$ cat src/rtl/esticador_pulso.sv
// Pulse-to-level converter: a one-cycle strobe becomes a registered high level
// of len cycles, followed by GAP low guard cycles. Optional macro: RETRIGGER_EN.
module esticador_pulso #(
   parameter int unsigned W   = 8,
   parameter int unsigned GAP = 1
) (
   input  logic         clk,
   input  logic         clr_n,
   input  logic         pulse_in,
   input  logic [W-1:0] len,
   input  logic         ovr_clr,
   output logic         out,
   output logic         busy,
   output logic         overrun
);

   localparam int unsigned GW = (GAP > 1) ? $clog2(GAP) : 1;
   localparam logic [GW-1:0] GLOAD = (GAP > 0) ? GW'(GAP - 1) : '0;

   typedef enum logic [1:0] {IDLE, ACTIVE, GUARD} state_t;

   state_t        state;
   logic [W-1:0]  cnt;
   logic [GW-1:0] gcnt;
   logic          trig;
   logic          drop;
   logic          reload;

   // len==0 never counts as a trigger, so it can neither start nor drop
   always_comb begin
      trig   = pulse_in && (len != '0);
      drop   = 1'b0;
      reload = 1'b0;
      case (state)
`ifdef RETRIGGER_EN
         ACTIVE:  reload = trig;
`else
         ACTIVE:  drop   = trig;
`endif
         GUARD:   drop   = trig;
         default: drop   = 1'b0;
      endcase
   end

   always_ff @(posedge clk) begin
      if (!clr_n) begin
         state   <= IDLE;
         cnt     <= '0;
         gcnt    <= '0;
         out     <= 1'b0;
         busy    <= 1'b0;
         overrun <= 1'b0;
      end else begin
         // a drop in the same cycle as ovr_clr keeps the flag set
         if (drop)
            overrun <= 1'b1;
         else if (ovr_clr)
            overrun <= 1'b0;

         case (state)
            IDLE: begin
               if (trig) begin
                  state <= ACTIVE;
                  cnt   <= len - 1'b1;
                  out   <= 1'b1;
                  busy  <= 1'b1;
               end
            end
            ACTIVE: begin
               if (reload) begin
                  cnt <= len - 1'b1;
               end else if (cnt != '0) begin
                  cnt <= cnt - 1'b1;
               end else if (GAP > 0) begin
                  state <= GUARD;
                  gcnt  <= GLOAD;
                  out   <= 1'b0;
               end else begin
                  state <= IDLE;
                  out   <= 1'b0;
                  busy  <= 1'b0;
               end
            end
            GUARD: begin
               if (gcnt != '0) begin
                  gcnt <= gcnt - 1'b1;
               end else begin
                  state <= IDLE;
                  busy  <= 1'b0;
               end
            end
            default: begin
               state <= IDLE;
               out   <= 1'b0;
               busy  <= 1'b0;
            end
         endcase
      end
   end

endmodule

$ cat config.mk
export PLATFORM = asap7
export DESIGN_NAME = esticador_pulso
export DESIGN_NICKNAME = d
export VERILOG_FILES = /design/src/rtl/esticador_pulso.sv
export SDC_FILE = /design/constraint.sdc
export NUM_CORES = 1
export LEC_CHECK = 0
export BUFFER_PORTS_ARGS = -buffer_cell BUFx2_ASAP7_75t_R
export CAP_MARGIN = 30
export CORE_UTILIZATION = 50
export CORNER = WC
export CTS_CLUSTER_SIZE = 16
export DETAILED_ROUTE_END_ITERATION = 10
export GPL_TIMING_DRIVEN = 0
export MAX_ROUTING_LAYER = M5
export PLACE_DENSITY = 0.75
export SLEW_MARGIN = 30
export SYNTH_ARGS = -nofsm -noshare
export SYNTH_HDL_FRONTEND = slang
export SYNTH_SLANG_ARGS = --single-unit
$ cat constraint.sdc
# times in ps, capacitances in fF
create_clock -name clk -period 350 [get_ports clk]
set_input_delay 17.5 -clock clk [delete_from_list [all_inputs] [get_ports clk]]
set_output_delay 17.5 -clock clk [all_outputs]
set_load 0.5 [all_outputs]
$ cat asap7_excerpts/config.mk
# From asap7/config.mk (excerpt)
# A value set with ?= is a default, which the design's own settings replace.
export DONT_USE_CELLS          = *x1p*_ASAP7* *xp*_ASAP7*
export DONT_USE_CELLS          += SDF* ICG*
export IO_PLACER_H             ?= M4
export IO_PLACER_V             ?= M5
export PLACE_DENSITY ?= 0.60
export MIN_ROUTING_LAYER       ?= M2
export MIN_CLK_ROUTING_LAYER   ?= M4
export MAX_ROUTING_LAYER       ?= M7
$ cat asap7_excerpts/tech.lef
# From asap7/lef/asap7_tech_1x_201209.lef (excerpt)
LAYER M1
  TYPE ROUTING ;
  DIRECTION VERTICAL ;
  PITCH 0.036 ;
  WIDTH 0.018 ;
END M1
LAYER M2
  TYPE ROUTING ;
  DIRECTION HORIZONTAL ;
  WIDTH 0.018 ;
  PITCH 0.045 0.036 ;
END M2
LAYER M3
  TYPE ROUTING ;
  DIRECTION VERTICAL ;
  PITCH 0.036 ;
  WIDTH 0.018 ;
END M3
LAYER M4
  TYPE ROUTING ;
  DIRECTION HORIZONTAL ;
  PITCH 0.048 ;
  WIDTH 0.024 ;
END M4
LAYER M5
  TYPE ROUTING ;
  DIRECTION VERTICAL ;
  PITCH 0.048 ;
  WIDTH 0.024 ;
END M5
LAYER M6
  TYPE ROUTING ;
  DIRECTION HORIZONTAL ;
  PITCH 0.064 ;
  WIDTH 0.032 ;
END M6
LAYER M7
  TYPE ROUTING ;
  DIRECTION VERTICAL ;
  PITCH 0.064 ;
  WIDTH 0.032 ;
  TYPE ROUTING ;
  DIRECTION VERTICAL ;
END M7
# From asap7/lef/asap7sc7p5t_28_R_1x_220121a.lef (excerpt)
SITE asap7sc7p5t
  CLASS CORE ;
  SIZE 0.054 BY 0.270 ;
END asap7sc7p5t
$ cat asap7_excerpts/setRC.tcl
# From asap7/setRC.tcl (excerpt)
# kohm/um and fF/um, for estimates until the routed wires are extracted.
set_layer_rc -layer M2 -resistance 4.62311E-02 -capacitance 1.84542E-01
set_layer_rc -layer M3 -resistance 3.63251E-02 -capacitance 1.53955E-01
set_layer_rc -layer M4 -resistance 2.03083E-02 -capacitance 1.89434E-01
set_layer_rc -layer M5 -resistance 1.93005E-02 -capacitance 1.71593E-01
set_layer_rc -layer M6 -resistance 1.18619E-02 -capacitance 1.76146E-01
set_layer_rc -layer M7 -resistance 1.25311E-02 -capacitance 1.47030E-01
set_wire_rc -signal -resistance 3.23151E-02 -capacitance 1.73323E-01
set_wire_rc -clock -resistance 5.13971E-02 -capacitance 1.44549E-01
$ cat asap7_excerpts/cells.lib
/* Parts of the Liberty data used for synthesis and timing (excerpt, values as in the source). It
   holds, for a selection of cell families, the type with the most instances after synthesis (run
   1). It also covers part of the worst setup path after synthesis (run 1). Delay tables are given
   for some arcs of that path. Where several tables fit an arc's edges, the slowest sets its delay;
   tables that set no delay on this path are left out. All files have the units and conditions of
   the first. Everything else is left out. */
/* asap7/lib/NLDM/asap7sc7p5t_AO_RVT_SS_nldm_211120.lib.gz */
library (asap7sc7p5t_AO_RVT_SS_nldm_211120) {
  delay_model : table_lookup;
  capacitive_load_unit (1,ff);
  leakage_power_unit : "1pW";
  time_unit : "1ps";
  voltage_unit : "1V";
  nom_temperature : 100;
  nom_voltage : 0.63;
  operating_conditions (PVT_0P63V_100C) {
    process : 1;
    temperature : 100;
    voltage : 0.63;
  }
  cell (AO21x1_ASAP7_75t_R) {
    area : 0.08748;
    leakage_power () {
      value : 1595.57;
    }
    pin (Y) {
      direction : output;
      function : "(A1 * A2) + (B)";
    }
    pin (A1) {
      direction : input;
      capacitance : 0.514506;
      rise_capacitance : 0.514506;
      fall_capacitance : 0.50706;
    }
    pin (A2) {
      direction : input;
      capacitance : 0.528252;
      rise_capacitance : 0.528014;
      fall_capacitance : 0.528252;
    }
    pin (B) {
      direction : input;
      capacitance : 0.529141;
      rise_capacitance : 0.525341;
      fall_capacitance : 0.529141;
    }
  }
}
/* asap7/lib/NLDM/asap7sc7p5t_INVBUF_RVT_SS_nldm_220122.lib.gz */
library (asap7sc7p5t_INVBUF_RVT_SS_nldm_211120) {
  lu_table_template (delay_template_7x7_x1) {
    variable_1 : input_net_transition;
    variable_2 : total_output_net_capacitance;
  }
  cell (BUFx3_ASAP7_75t_R) {
    area : 0.08748;
    pin (Y) {
      direction : output;
      function : "A";
      timing () {
        related_pin : "A";
        timing_sense : positive_unate;
        timing_type : combinational;
        cell_fall (delay_template_7x7_x1) {
          index_1 ("5, 10, 20, 40, 80, 160, 320");
          index_2 ("1.44, 2.88, 5.76, 11.52, 23.04, 46.08, 92.16");
          values ( \
            "24.8193, 28.1881, 33.8516, 43.8214, 62.7618, 100.097, 174.548", \
            "26.432, 29.8185, 35.4588, 45.4512, 64.3912, 101.754, 176.216", \
            "30.0864, 33.4763, 39.1304, 49.1311, 68.0859, 105.434, 179.877", \
            "37.0392, 40.4033, 46.0787, 56.0753, 74.8951, 112.239, 186.67", \
            "47.6339, 51.3206, 57.2445, 67.4644, 86.3942, 123.388, 197.774", \
            "61.529, 65.5229, 72.0153, 82.5057, 101.724, 138.992, 212.794", \
            "79.2514, 83.8899, 91.0093, 102.165, 121.673, 158.937, 233.361" \
          );
        }
      }
    }
    pin (A) {
      direction : input;
      capacitance : 0.587707;
      rise_capacitance : 0.587656;
      fall_capacitance : 0.587707;
    }
  }
  cell (INVx1_ASAP7_75t_R) {
    area : 0.04374;
    leakage_power () {
      value : 707.158;
    }
    pin (Y) {
      direction : output;
      function : "!A";
    }
    pin (A) {
      direction : input;
      capacitance : 0.578766;
      rise_capacitance : 0.578766;
      fall_capacitance : 0.578112;
    }
  }
}
/* asap7/lib/NLDM/asap7sc7p5t_OA_RVT_SS_nldm_211120.lib.gz */
library (asap7sc7p5t_OA_RVT_SS_nldm_211120) {
  lu_table_template (delay_template_7x7_x1) {
    variable_1 : input_net_transition;
    variable_2 : total_output_net_capacitance;
  }
  cell (OA21x2_ASAP7_75t_R) {
    area : 0.10206;
    leakage_power () {
      value : 2495.68;
    }
    pin (Y) {
      direction : output;
      function : "(A1 * B) + (A2 * B)";
      timing () {
        related_pin : "B";
        timing_sense : positive_unate;
        timing_type : combinational;
        when : "(A1 * !A2)";
        cell_fall (delay_template_7x7_x1) {
          index_1 ("5, 10, 20, 40, 80, 160, 320");
          index_2 ("1.44, 2.88, 5.76, 11.52, 23.04, 46.08, 92.16");
          values ( \
            "24.9467, 29.4352, 37.1554, 51.5044, 79.5731, 135.442, 246.97", \
            "26.643, 31.1295, 38.8608, 53.213, 81.2857, 137.155, 248.69", \
            "30.3804, 34.8714, 42.6134, 56.975, 85.0518, 140.928, 252.465", \
            "37.3183, 41.8519, 49.6834, 63.9772, 92.1073, 147.991, 259.507", \
            "47.5286, 52.336, 60.3197, 74.8555, 102.922, 158.789, 270.358", \
            "60.8769, 66.2162, 74.7021, 89.465, 117.649, 173.489, 284.991", \
            "77.9815, 84.0129, 93.2655, 108.562, 136.915, 192.841, 304.463" \
          );
        }
      }
    }
    pin (A1) {
      direction : input;
      capacitance : 0.513005;
      rise_capacitance : 0.508331;
      fall_capacitance : 0.513005;
    }
    pin (A2) {
      direction : input;
      capacitance : 0.542924;
      rise_capacitance : 0.542924;
      fall_capacitance : 0.542145;
    }
    pin (B) {
      direction : input;
      capacitance : 0.531608;
      rise_capacitance : 0.531608;
      fall_capacitance : 0.525547;
    }
  }
}
/* asap7/lib/NLDM/asap7sc7p5t_SEQ_RVT_SS_nldm_220123.lib */
library (asap7sc7p5t_SEQ_RVT_SS_nldm_220123) {
  cell (DFFHQNx1_ASAP7_75t_R) {
    area : 0.2916;
    leakage_power () {
      value : 3148.24;
    }
    pin (QN) {
      direction : output;
      function : "IQN";
    }
    pin (CLK) {
      direction : input;
      capacitance : 0.446638;
      rise_capacitance : 0.446567;
      fall_capacitance : 0.446638;
    }
    pin (D) {
      direction : input;
      capacitance : 0.524726;
      rise_capacitance : 0.524726;
      fall_capacitance : 0.518657;
    }
    ff (IQN,IQNN) {
      clocked_on : "CLK";
      next_state : "!D";
    }
  }
}
/* asap7/lib/NLDM/asap7sc7p5t_SIMPLE_RVT_SS_nldm_211120.lib.gz */
library (asap7sc7p5t_SIMPLE_RVT_SS_nldm_211120) {
  lu_table_template (delay_template_7x7_x1) {
    variable_1 : input_net_transition;
    variable_2 : total_output_net_capacitance;
  }
  cell (AND3x1_ASAP7_75t_R) {
    area : 0.08748;
    leakage_power () {
      value : 1507.8;
    }
    pin (Y) {
      direction : output;
      function : "(A * B * C)";
    }
    pin (A) {
      direction : input;
      capacitance : 0.548668;
      rise_capacitance : 0.547046;
      fall_capacitance : 0.548668;
    }
    pin (B) {
      direction : input;
      capacitance : 0.511133;
      rise_capacitance : 0.511133;
      fall_capacitance : 0.501984;
    }
    pin (C) {
      direction : input;
      capacitance : 0.510343;
      rise_capacitance : 0.510343;
      fall_capacitance : 0.499426;
    }
  }
  cell (OR2x6_ASAP7_75t_R) {
    area : 0.17496;
    pin (Y) {
      direction : output;
      function : "(A) + (B)";
      timing () {
        related_pin : "B";
        timing_sense : positive_unate;
        timing_type : combinational;
        cell_fall (delay_template_7x7_x1) {
          index_1 ("5, 10, 20, 40, 80, 160, 320");
          index_2 ("2.88, 5.76, 11.52, 23.04, 46.08, 92.16, 184.32");
          values ( \
            "39.1042, 43.4587, 50.3752, 61.7842, 81.8321, 119.89, 195.026", \
            "40.514, 44.8675, 51.7703, 63.1803, 83.2621, 121.329, 196.481", \
            "43.0826, 47.4323, 54.3738, 65.7767, 85.8812, 123.965, 199.082", \
            "48.0145, 52.3541, 59.2607, 70.6809, 90.7991, 128.918, 204.043", \
            "56.7041, 61.1636, 68.2437, 79.7418, 99.8798, 137.747, 212.822", \
            "68.343, 73.0889, 80.5519, 92.5555, 113.094, 151.312, 225.914", \
            "83.6958, 88.9018, 96.976, 109.508, 130.688, 169.262, 244.502" \
          );
        }
      }
    }
    pin (A) {
      direction : input;
      capacitance : 0.949366;
      rise_capacitance : 0.949366;
      fall_capacitance : 0.948624;
    }
    pin (B) {
      direction : input;
      capacitance : 0.935059;
      rise_capacitance : 0.919841;
      fall_capacitance : 0.935059;
    }
  }
}
; ---- The excerpt's cells in the synthesized netlist (run 1)
[synth_cells_by_type]
columns = lib_cell, count, total_area_um2
row1 = DFFHQNx1, 13, 3.791
row2 = AO21x1, 11, 0.962
row3 = INVx1, 11, 0.481
row4 = OA21x2, 8, 0.816
row5 = AND3x1, 8, 0.700
row6 = BUFx3, 3, 0.262
row7 = OR2x6, 1, 0.175
row8 = other types (22), 49, 5.992
row9 = total, 104, 13.180

; ---- Worst setup path after synthesis (run 1), arc by arc
; OpenSTA, ideal clock, no wires.
[synth_launch]
kind = register to register
launch_clock_arrival_ps = 0.0
[synth_path_arcs]
columns = lib_cell, pins, edge_in_out, input_transition_ps, fanout, load_cap_fF, arc_delay_ps
row1 = DFFHQNx1, CLK -> QN, rise -> rise, 0.0, 5, 4.21, 97.0
row2 = AND4x1, B -> Y, rise -> rise, 76.6, 2, 1.30, 62.3
row3 = AOI211x1, A2 -> Y, rise -> fall, 32.4, 3, 3.40, 53.7
row4 = OR2x6, B -> Y, fall -> fall, 80.4, 6, 3.28, 57.4
row5 = OA21x2, B -> Y, fall -> fall, 20.4, 2, 1.25, 29.9
row6 = AO32x1, A3 -> Y, fall -> fall, 17.3, 1, 0.59, 46.8
row7 = BUFx3, A -> Y, fall -> fall, 17.7, 1, 0.52, 27.1
[synth_path_end]
arrival_time_ps = 374.1
t_required_ps = 341.8
setup_slack_ps = -32.4

==> flow_summary.json, run 1 <==
{
  "cts.clk_slew.worst_paths_ps": 40,
  "busiest_layer": "M3",
  "r2r_start": "state[1]",
  "finalWorstSetupSlack_ps": -23.02,
  "syn_area_per_cell_um2": 0.1267,
  "status": "finished, violations left",
  "critPathKind": "register to register",
  "finalHoldViolCount": 0,
  "ys_seq_area_share_pct": 28.76,
  "grt_pass1_wl_um": 481,
  "final.setup_skew_ps": 5.394,
  "drcViolationCount": 0,
  "max_freq_ghz": 2.681,
  "synth_area_um2": 13.18,
  "startpoint_type": "register",
  "ys_seq_elements": 13,
  "dp_hpwl_um": 188,
  "clock_latency_ps": 64,
  "endpoint": "cnt[4]",
  "r2r-end": "cnt[4]",
  "synth_compound_area_share_pct": 34.85,
  "critPathCaptureType": "register",
  "min_period_ps": 373.0,
  "regToRegSetupSlack_ps": -23,
  "yosys-top-cells-count": "13 x DFFHQNx1, 11 x AO21x1, 11 x INVx1",
  "yosysTopAreaCell": "DFFHQNx1",
  "power.density_nw_per_um2": 7890,
  "ant_nets": 0,
  "portBuffers": 14,
  "synthTopCellsByArea": "DFFHQNx1 29%, AO21x1 7.3%, OA21x2 6.2%",
  "synth_comb_area_leader": "compound AO/OA/AOI/OAI gates",
  "synth_fa_ha_area_share_pct": 0,
  "synth_cell_type_count": 29,
  "startpoint": "state[1]",
  "finalSetupViolCount": 7,
  "start_util_pct": 53.43,
  "via_count": 1189,
  "synth_nets": 116,
  "maxCapViolations": 0,
  "track_usage_pct": 9.786,
  "grtUsagem3_pct": 16.35,
  "routabilityCongestion": 0.5503,
  "area_growth_pct": 38.50,
  "required_ps": 392,
  "grt_max_degree": 11,
  "instances_no_fill": 188,
  "arrival_ps": 415,
  "rsz0062_at_grt": "true",
  "power_leakage_nw": 215.2,
  "placed_cells": 154,
  "worstMarginPinSlew_ps": 91.72,
  "slew-limit-headroom_pct": 71.34,
  "ios": 15,
  "maxSlewViolCount": 0,
  "cts_sinks": 13,
  "cts_max_level": 1,
  "wl_um": 302,
  "cts_root_buf": "BUFx2",
  "wl_per_cell_um": 1.606,
  "critPathMaxFanout": 4,
  "n_antenna_cell": 0,
  "synth_top_area_share_pct": 28.76,
  "rows": 18,
  "synth_ff_type": "DFFHQNx1",
  "overflow": 0,
  "ir_drop_mv": 3.519,
  "clockBufferDepth": 2,
  "core-area_um2": 24.67,
  "ys_async_sr_fraction_pct": 0,
  "synth_most_common_cell": "DFFHQNx1",
  "m2_usage_pct": 15.05,
  "firstDrtPassIters": 2,
  "nets": 165,
  "die_w_um": 7.134,
  "gr-usage-m4_pct": 1.985,
  "drtIter0Drc": 19,
  "synth_warnings": 1,
  "avgViaCountPerCell": 6.324,
  "syn_inst": 104,
  "violations": "negative setup slack",
  "synth-simple-area-share_pct": 22.57,
  "grt_pass1_vias": 1114,
  "cts_made_buffers": 3,
  "cts_tree": "built",
  "hold_class": "input pin to register",
  "die-area_um2": 50.89,
  "reg2reg_depth": 6,
  "synth-xor-area-share_pct": 4.867,
  "post-route-period-util_pct": 106.6,
  "finalSetupTns_ps": -75.88,
  "dieHeight_um": 7.134,
  "drive_gt1_share_pct": 56.58
}
## registers in the layout, indices dropped and copies added, names as in the netlist
name     cells
state        2
cnt          8
busy         1
out          1
overrun      1
## metal layers
layer / share of wire, % / vias to the layer above / routed length (um)
M2: 35 / 624 / 106
M7: 0 / - / 0
M4: 7.0 / 15 / 21
M3: 52 / 78 / 158
M6: 0 / 0 / 0
M1: - / 472 / -
M5: 5.3 / 0 / 16
## report_power, final
part / switching [W] / total [W] / internal (W)
logic: 0.0000330 / 0.0000769 / 0.0000437
registers: 0.00000291 / 0.0000464 / 0.0000435
clock network: 0.0000117 / 0.0000208 / 0.00000901
total: 0.0000476 / 0.000144 / 0.0000962
## metrics by stage
stage	total power [W]	cell area (um2)	util [%]	hold WS [ps]	worst slack, ps
after detailed placement	0.0001041	15.38	62.35	69.62	-52.87
after global routing	0.0001487	18.25	74.00	7.757	-28.83
after floorplan	0.00009577	13.31	-	41.48	-26.04
final	0.0001440	18.25	74.00	7.451	-23.02
after global placement	0.0001036	15.38	62.35	68.19	-52.06
after CTS	0.0001372	17.85	72.34	8.272	-14.09
## critical path, stage by stage (launching register included)
cell and delay [ps]:
DFFHQNx1 107, INVx2 30, OR3x1 57, AO221x1 61, BUFx3 37, OA31x2 37
AOI221x1 22
## final cells by class
class	count	area (um2)
timing repair buffer	47	3.689
multi-input combinational	72	8.325
clock buffer	4	0.2916
tap	36	1.050
buffer	4	0.5103
fill	122	6.415
sequential	13	3.791
inverter	12	0.5978
## cells in the final DEF (no fill, tap or decap), types with 3 or more instances in the layout
cell type  synthesis  layout
OA31x2             3       3
XNOR2x2            3       3
AND3x1             8       7
OR3x1              3       3
AOI221x1           3       3
OA211x2            4       4
BUFx6f             1       5
INVx1             11      10
BUFx2              3      42
DFFHQNx1          13      13
AO21x1            11       9
BUFx3              3       8
NOR2x1             4       4
OR4x1              3       3
OA21x2             8       8
NAND2x1            4       3
## worst min-delay path by stage
stage | from | end | slack (ps) | cells after the start
after floorplan | clr_n | cnt[0] | 41 | 2
after global placement | ovr_clr | overrun | 68 | 3
final | clr_n | cnt[4] | 7 | 3
after global routing | clr_n | cnt[4] | 8 | 3
after CTS | clr_n | cnt[4] | 8 | 3
after detailed placement | ovr_clr | overrun | 70 | 3
## kinds of logic (layout without fill, tap and decap cells)
| logic type | count (synthesis) | after routing |
|---|---|---|
| buffers and inverters | 19 | 67 |
| AND/OR/NAND/NOR | 31 | 31 |
| flip-flops | 13 | 13 |
| XOR/XNOR | 4 | 4 |
| AO/OA/AOI/OAI | 37 | 37 |
## timing repair
action                                  in CTS  in global routing
pin swaps                                   12                 10
gates cloned                                 0                  0
endpoints found under the setup margin       8                  8
gates resized for setup                     10                  3
hold buffers                                 1                  0
endpoints found under the hold margin        1                  0
setup buffers                               27                  6
(Power assumes the default switching activity.)
==> run 2: changes to the inputs <==
--- a/config.mk
+++ b/config.mk
@@ -13,8 +13,7 @@
 export DETAILED_ROUTE_END_ITERATION = 10
 export GPL_TIMING_DRIVEN = 0
 export MAX_ROUTING_LAYER = M5
-export PLACE_DENSITY = 0.75
-export SLEW_MARGIN = 30
+export PLACE_DENSITY = 0.83
 export SYNTH_ARGS = -nofsm -noshare
 export SYNTH_HDL_FRONTEND = slang
 export SYNTH_SLANG_ARGS = --single-unit
==> run 2 against run 1 <==
  * The run still ends with negative setup slack unresolved
  * Clock-buffer cell count unchanged
  * Register-to-register slack lost 8 ps
  * Sequential cell count unchanged
  * Sequential power hardly changed
  * Clock skew fell by 0.88 ps
  * Clock power up 37%
  * Sequential share of layout area grew 0.15 points
  * Critical path depth increased by 1
  * Die area unchanged
  * Wire length is 4.3% higher
  * Via count rose by 3.0%
  * Cell area is 0.72% lower
  * Critical path type unchanged
  * Critical endpoint unchanged
==> flow_summary.json, run 2 (synthesis results as in run 1) <==
{
  "status": "finished, violations left",
  "violations": "negative setup slack",
  "maxCapViolations": 0,
  "path_cells": "BUFx3, NAND2x1, OR3x1, AO221x1, BUFx3, OA31x2, AOI221x1",
  "dieHeight_um": 7.134,
  "cts.clk_slew.worst_paths_ps": 40,
  "clock_power_share_pct": 19.1,
  "area_growth_pct": 37.50,
  "cts_made_buffers": 3,
  "worstMarginPinSlew_ps": 89.69,
  "min_period_ps": 381.3,
  "track_usage_pct": 10.28,
  "grt_pass1_wl_um": 503,
  "path_buf_inv": 2,
  "grt_max_degree": 11,
  "cp_num_cells": 7,
  "r2r_start": "cnt[0]",
  "clockBufferDepth": 2,
  "finalSetupViolCount": 8,
  "dp_hpwl_um": 197.5,
  "slowest_stage": "DFFHQNx1",
  "path_common_cell": "BUFx3",
  "min_to": "cnt[6]",
  "regToRegSetupSlack_ps": -31,
  "power.density_nw_per_um2": 8217,
  "critical_path.max_stage_delay_ps": 96,
  "avgViaCountPerCell": 6.694,
  "busiest_layer": "M3",
  "largest_reg_flops": 8,
  "drtIter0Drc": 32,
  "r2r-end": "cnt[4]",
  "firstDrtPassIters": 4,
  "cts_sinks": 13,
  "multi_input_area_um2": 8.296,
  "power_switching_w": 0.00004771,
  "arrival_ps": 425,
  "critPathMaxFanout": 4,
  "fillers": 117,
  "m2_usage_pct": 15.68,
  "critPathKind": "register to register",
  "hold_class": "input pin to register",
  "final.setup_skew_ps": 4.518,
  "max_freq_ghz": 2.623,
  "finalPower_w": 0.0001489,
  "hold_start": "clr_n",
  "ios": 15,
  "nets": 160,
  "final_cell_mix": "35 x BUFx2, 13 x DFFHQNx1, 11 x AO21x1, 10 x INVx1, 8 x OA21x2",
  "final_common_cell": "BUFx2",
  "critPathCaptureType": "register",
  "gr-usage-m4_pct": 1.406,
  "dp_slack_ps": -53.76,
  "n_antenna_cell": 0,
  "slew-limit-headroom_pct": 71.97,
  "startpoint_type": "register",
  "grt_pass1_vias": 1137,
  "overflow": 0,
  "via_count": 1225,
  "start_util_pct": 53.43,
  "core-area_um2": 24.67,
  "critical-path-top-delay-family": "compound AO/OA/AOI/OAI gates",
  "ir_drop_mv": 3.646,
  "instances_no_fill": 183,
  "whs_path_depth": 3,
  "finalHoldViolCount": 0,
  "power_leakage_nw": 216.3,
  "grtUsagem3_pct": 18.11,
  "regMostFlops": "cnt",
  "wl_per_cell_um": 1.721,
  "drive_gt1_share_pct": 53.74,
  "routabilityCongestion": 0.5402,
  "cts_root_buf": "BUFx2",
  "placed_cells": 154,
  "rsz0062_at_grt": "true",
  "reg2reg_depth": 7,
  "ff_latch_area_um2": 3.791,
  "p_seq_share_pct": 31.4,
  "reg_top3": "cnt (8), state (2)",
  "maxSlewViolCount": 0,
  "ant_nets": 0,
  "internal_power_w": 0.0001010,
  "switching_share_pct": 32.04,
  "combinationalPowerShare_pct": 49.6,
  "finalWorstSetupSlack_ps": -31.28,
  "cts_max_level": 1,
  "die_w_um": 7.134,
  "drcViolationCount": 0,
  "post-route-period-util_pct": 108.9,
  "rows": 18,
  "portBuffers": 14,
  "die-area_um2": 50.89,
  "cts_tree": "built",
  "required_ps": 394,
  "wl_um": 315,
  "finalSetupTns_ps": -130.7,
  "clock_latency_ps": 63
}
## run 2: repair_timing
action | in CTS | in global routing
setup buffers | 24 | 4
gates resized for setup | 7 | 5
endpoints found under the hold margin | 1 | 0
endpoints found under the setup margin | 8 | 8
hold buffers | 1 | 0
pin swaps | 15 | 10
## run 2: worst min-delay path, stage by stage
cell and delay (ps):
BUFx2 24, INVx1 24, AOI221x1 24
## run 2: final cells by class
type	instances	share of cell area, %
Multi-Input combinational cell	72	45.78
Sequential cell	13	20.92
Timing Repair Buffer	42	19.07
Tap cell	36	5.792
Inverter	12	3.298
Buffer	4	2.816
Clock buffer	4	2.333
## run 2: metrics by stage
stage / hold WS, ps / utilization, % / cell area [um2]
4_1_cts: 5.408 / 72.10 / 17.79
5_1_grt: 4.297 / 73.46 / 18.12
3_5_place_dp: 68.43 / 62.35 / 15.38
6_report: 4.044 / 73.46 / 18.12
2_1_floorplan: 41.48 / - / 13.31
3_3_place_gp: 68.20 / 62.35 / 15.38
## run 2: worst max-delay path by stage
stage | end | from | slack (ps)
after floorplan | cnt[2] | cnt[0] | -26
after global placement | cnt[2] | cnt[4] | -50
after detailed placement | cnt[2] | cnt[4] | -54
after CTS | cnt[6] | cnt[1] | -23
after global routing | cnt[4] | cnt[0] | -39
final | cnt[4] | cnt[0] | -31
## run 2: power groups by stage
stage	registers [W]	clock network, W	logic [W]
2_1_floorplan	0.0000491	0	0.0000467
3_3_place_gp	0.0000498	0	0.0000536
3_5_place_dp	0.0000499	0	0.0000546
4_1_cts	0.0000465	0.0000282	0.0000685
5_1_grt	0.0000470	0.0000294	0.0000763
6_report	0.0000467	0.0000284	0.0000739
## run 2: routing by layer
layer  routed length, um  share of wire (%)
M7                     0                  0
M5                    14                4.4
M3                   166                 53
M6                     0                  0
M2                   105                 33
M4                    28                8.9
==> run 3: changes to the inputs <==
--- a/config.mk
+++ b/config.mk
@@ -7,6 +7,7 @@
 export LEC_CHECK = 0
 export BUFFER_PORTS_ARGS = -buffer_cell BUFx2_ASAP7_75t_R
 export CAP_MARGIN = 30
+export CORE_MARGIN = 1.5
 export CORE_UTILIZATION = 50
 export CORNER = WC
 export CTS_CLUSTER_SIZE = 16
==> run 3 against run 2 <==
  * The flow still finishes with violations (negative setup slack)
  * Maximum frequency grew 0.80%
  * Clock power fell by 27%
  * Utilization is 1.4 points higher
  * Cell area up 1.9%
  * Register-to-register slack gained 3 ps
  * Combinational power grew 3.4%
  * Global-route usage decreased by 2.8 points
  * Cell count is 2.7% higher
  * Critical path type unchanged
  * Largest cell class unchanged
  * Largest power group unchanged
  * Highest routed layer unchanged
==> flow_summary.json, run 3 (synthesis results as in run 1) <==
{
  "rows": 18,
  "status": "finished, violations left",
  "cts_sinks": 13,
  "drtIter0Drc": 23,
  "startpoint_type": "register",
  "min_period_ps": 378.2,
  "wl_um": 333,
  "n_antenna_cell": 0,
  "rsz0062_at_grt": "true",
  "wl_per_cell_um": 1.771,
  "critPathKind": "register to register",
  "path_cells": "INVx2, OR3x1, AO221x1, BUFx3, OA31x2, AOI221x1",
  "maxSlewViolCount": 0,
  "core-area_um2": 24.67,
  "post-route-period-util_pct": 108.1,
  "clockBufferDepth": 2,
  "final_cell_mix": "38 x BUFx2, 13 x DFFHQNx1, 12 x BUFx3, 10 x INVx1, 9 x AO21x1",
  "largest_reg_flops": 8,
  "start_util_pct": 53.43,
  "avgViaCountPerCell": 6.532,
  "finalWorstSetupSlack_ps": -28.24,
  "path_buf_inv": 2,
  "slew-limit-headroom_pct": 70.95,
  "critPathCaptureType": "register",
  "worstMarginPinSlew_ps": 92.96,
  "finalHoldViolCount": 0,
  "cts_max_level": 1,
  "critPathMaxFanout": 4,
  "ios": 15,
  "final.setup_skew_ps": 4.913,
  "maxCapViolations": 0,
  "dp_slack_ps": -46.61,
  "arrival_ps": 418,
  "slowest_stage": "DFFHQNx1",
  "max_freq_ghz": 2.644,
  "finalSetupTns_ps": -136.8,
  "cts_made_buffers": 3,
  "dp_hpwl_um": 201.2,
  "grt_pass1_vias": 1151,
  "regToRegSetupSlack_ps": -28,
  "track_usage_pct": 7.498,
  "whs_ps": 8.818,
  "finalSetupViolCount": 8,
  "reg_top3": "cnt (8), state (2)",
  "area_growth_pct": 40.05,
  "routabilityCongestion": 0.5093,
  "firstDrtPassIters": 2,
  "nets": 165,
  "cts_tree": "built",
  "die-area_um2": 66.16,
  "required_ps": 390,
  "power.density_nw_per_um2": 7780,
  "grt_max_degree": 11,
  "ir_drop_mv": 3.968,
  "cts_root_buf": "BUFx2",
  "cts.clk_slew.worst_paths_ps": 39,
  "drive_gt1_share_pct": 56.58,
  "instances_no_fill": 188,
  "hold_class": "input pin to register",
  "critical-path-top-delay-family": "compound AO/OA/AOI/OAI gates",
  "placed_cells": 154,
  "ant_nets": 0,
  "die_w_um": 8.134,
  "portBuffers": 14,
  "clock_latency_ps": 63,
  "power_leakage_nw": 224.6,
  "violations": "negative setup slack",
  "via_count": 1228,
  "regMostFlops": "cnt",
  "overflow": 0,
  "drcViolationCount": 0,
  "grt_pass1_wl_um": 497,
  "critical_path.max_stage_delay_ps": 107,
  "final_common_cell": "BUFx2",
  "dieHeight_um": 8.134
}
==> run 3: cell types whose count changed in the layout (fill, tap and decap cells not counted) <==
| cell | before | now |
|---|---|---|
| AND3x4 | 0 | 1 |
| BUFx3 | 7 | 12 |
| INVx5 | 1 | 0 |
| BUFx6f | 7 | 5 |
| AND3x2 | 1 | 0 |
| BUFx2 | 35 | 38 |
| BUFx10 | 1 | 0 |
| INVx8 | 0 | 1 |
| AO21x1 | 11 | 9 |
| AO21x2 | 0 | 2 |
==> run 3: power breakdown <==
part           switching [W]  internal, W  total [W]
sequential        0.00000306    0.0000435  0.0000466
clock              0.0000116   0.00000901  0.0000206
combinational      0.0000331    0.0000431  0.0000764
==> run 3: through the flow <==
step,instance area [um2],utilization [%],total power (W)
after CTS,17.64,71.51,0.0001354
final,18.46,74.82,0.0001436
after floorplan,13.31,-,0.00009577
after detailed placement,15.38,62.35,0.0001039
after global placement,15.38,62.35,0.0001034
after global routing,18.46,74.82,0.0001477
==> run 3: layout make-up <==
cell class	count	area [um2]
buffer	5	0.5978
clock buffer	4	0.2916
fill	110	6.211
inverter	12	0.6415
multi-input combinational	72	8.427
sequential	13	3.791
tap	36	1.050
timing repair buffer	46	3.660
==> run 3: worst min-delay path, stage by stage <==
cell and delay, ps:
BUFx2 24, INVx1 27, AOI221x1 26
==> run 3: repair_timing <==
item                       in CTS  in global routing
setup buffers                  22                 10
resized for setup              10                  9
hold endpoints to repair        1                  0
hold buffers                    1                  0
pin swaps                       8                 13
setup endpoints to repair       8                  8
==> run 3: path summary, 6_finish.rpt <==
kind | from | end | depth (start not counted)
worst max register to register | state[1] | cnt[4] | 6
worst max-delay path | state[1] | cnt[4] | 6
worst min-delay path | clr_n | cnt[0] | 3
worst min register to register | cnt[6] | cnt[6] | 2
==> run 3: routing by layer <==
layer | wire [um] | GRT usage (%) | part of all wire (%) | vias up
M6 | 0 | - | 0 | 0
M1 | - | - | - | 472
M2 | 107 | 9.653 | 32 | 654
M7 | 0 | - | 0 | -
M3 | 177 | 13.39 | 53 | 83
M5 | 20 | 2.063 | 6.0 | 0
M4 | 27 | 2.583 | 8.1 | 19
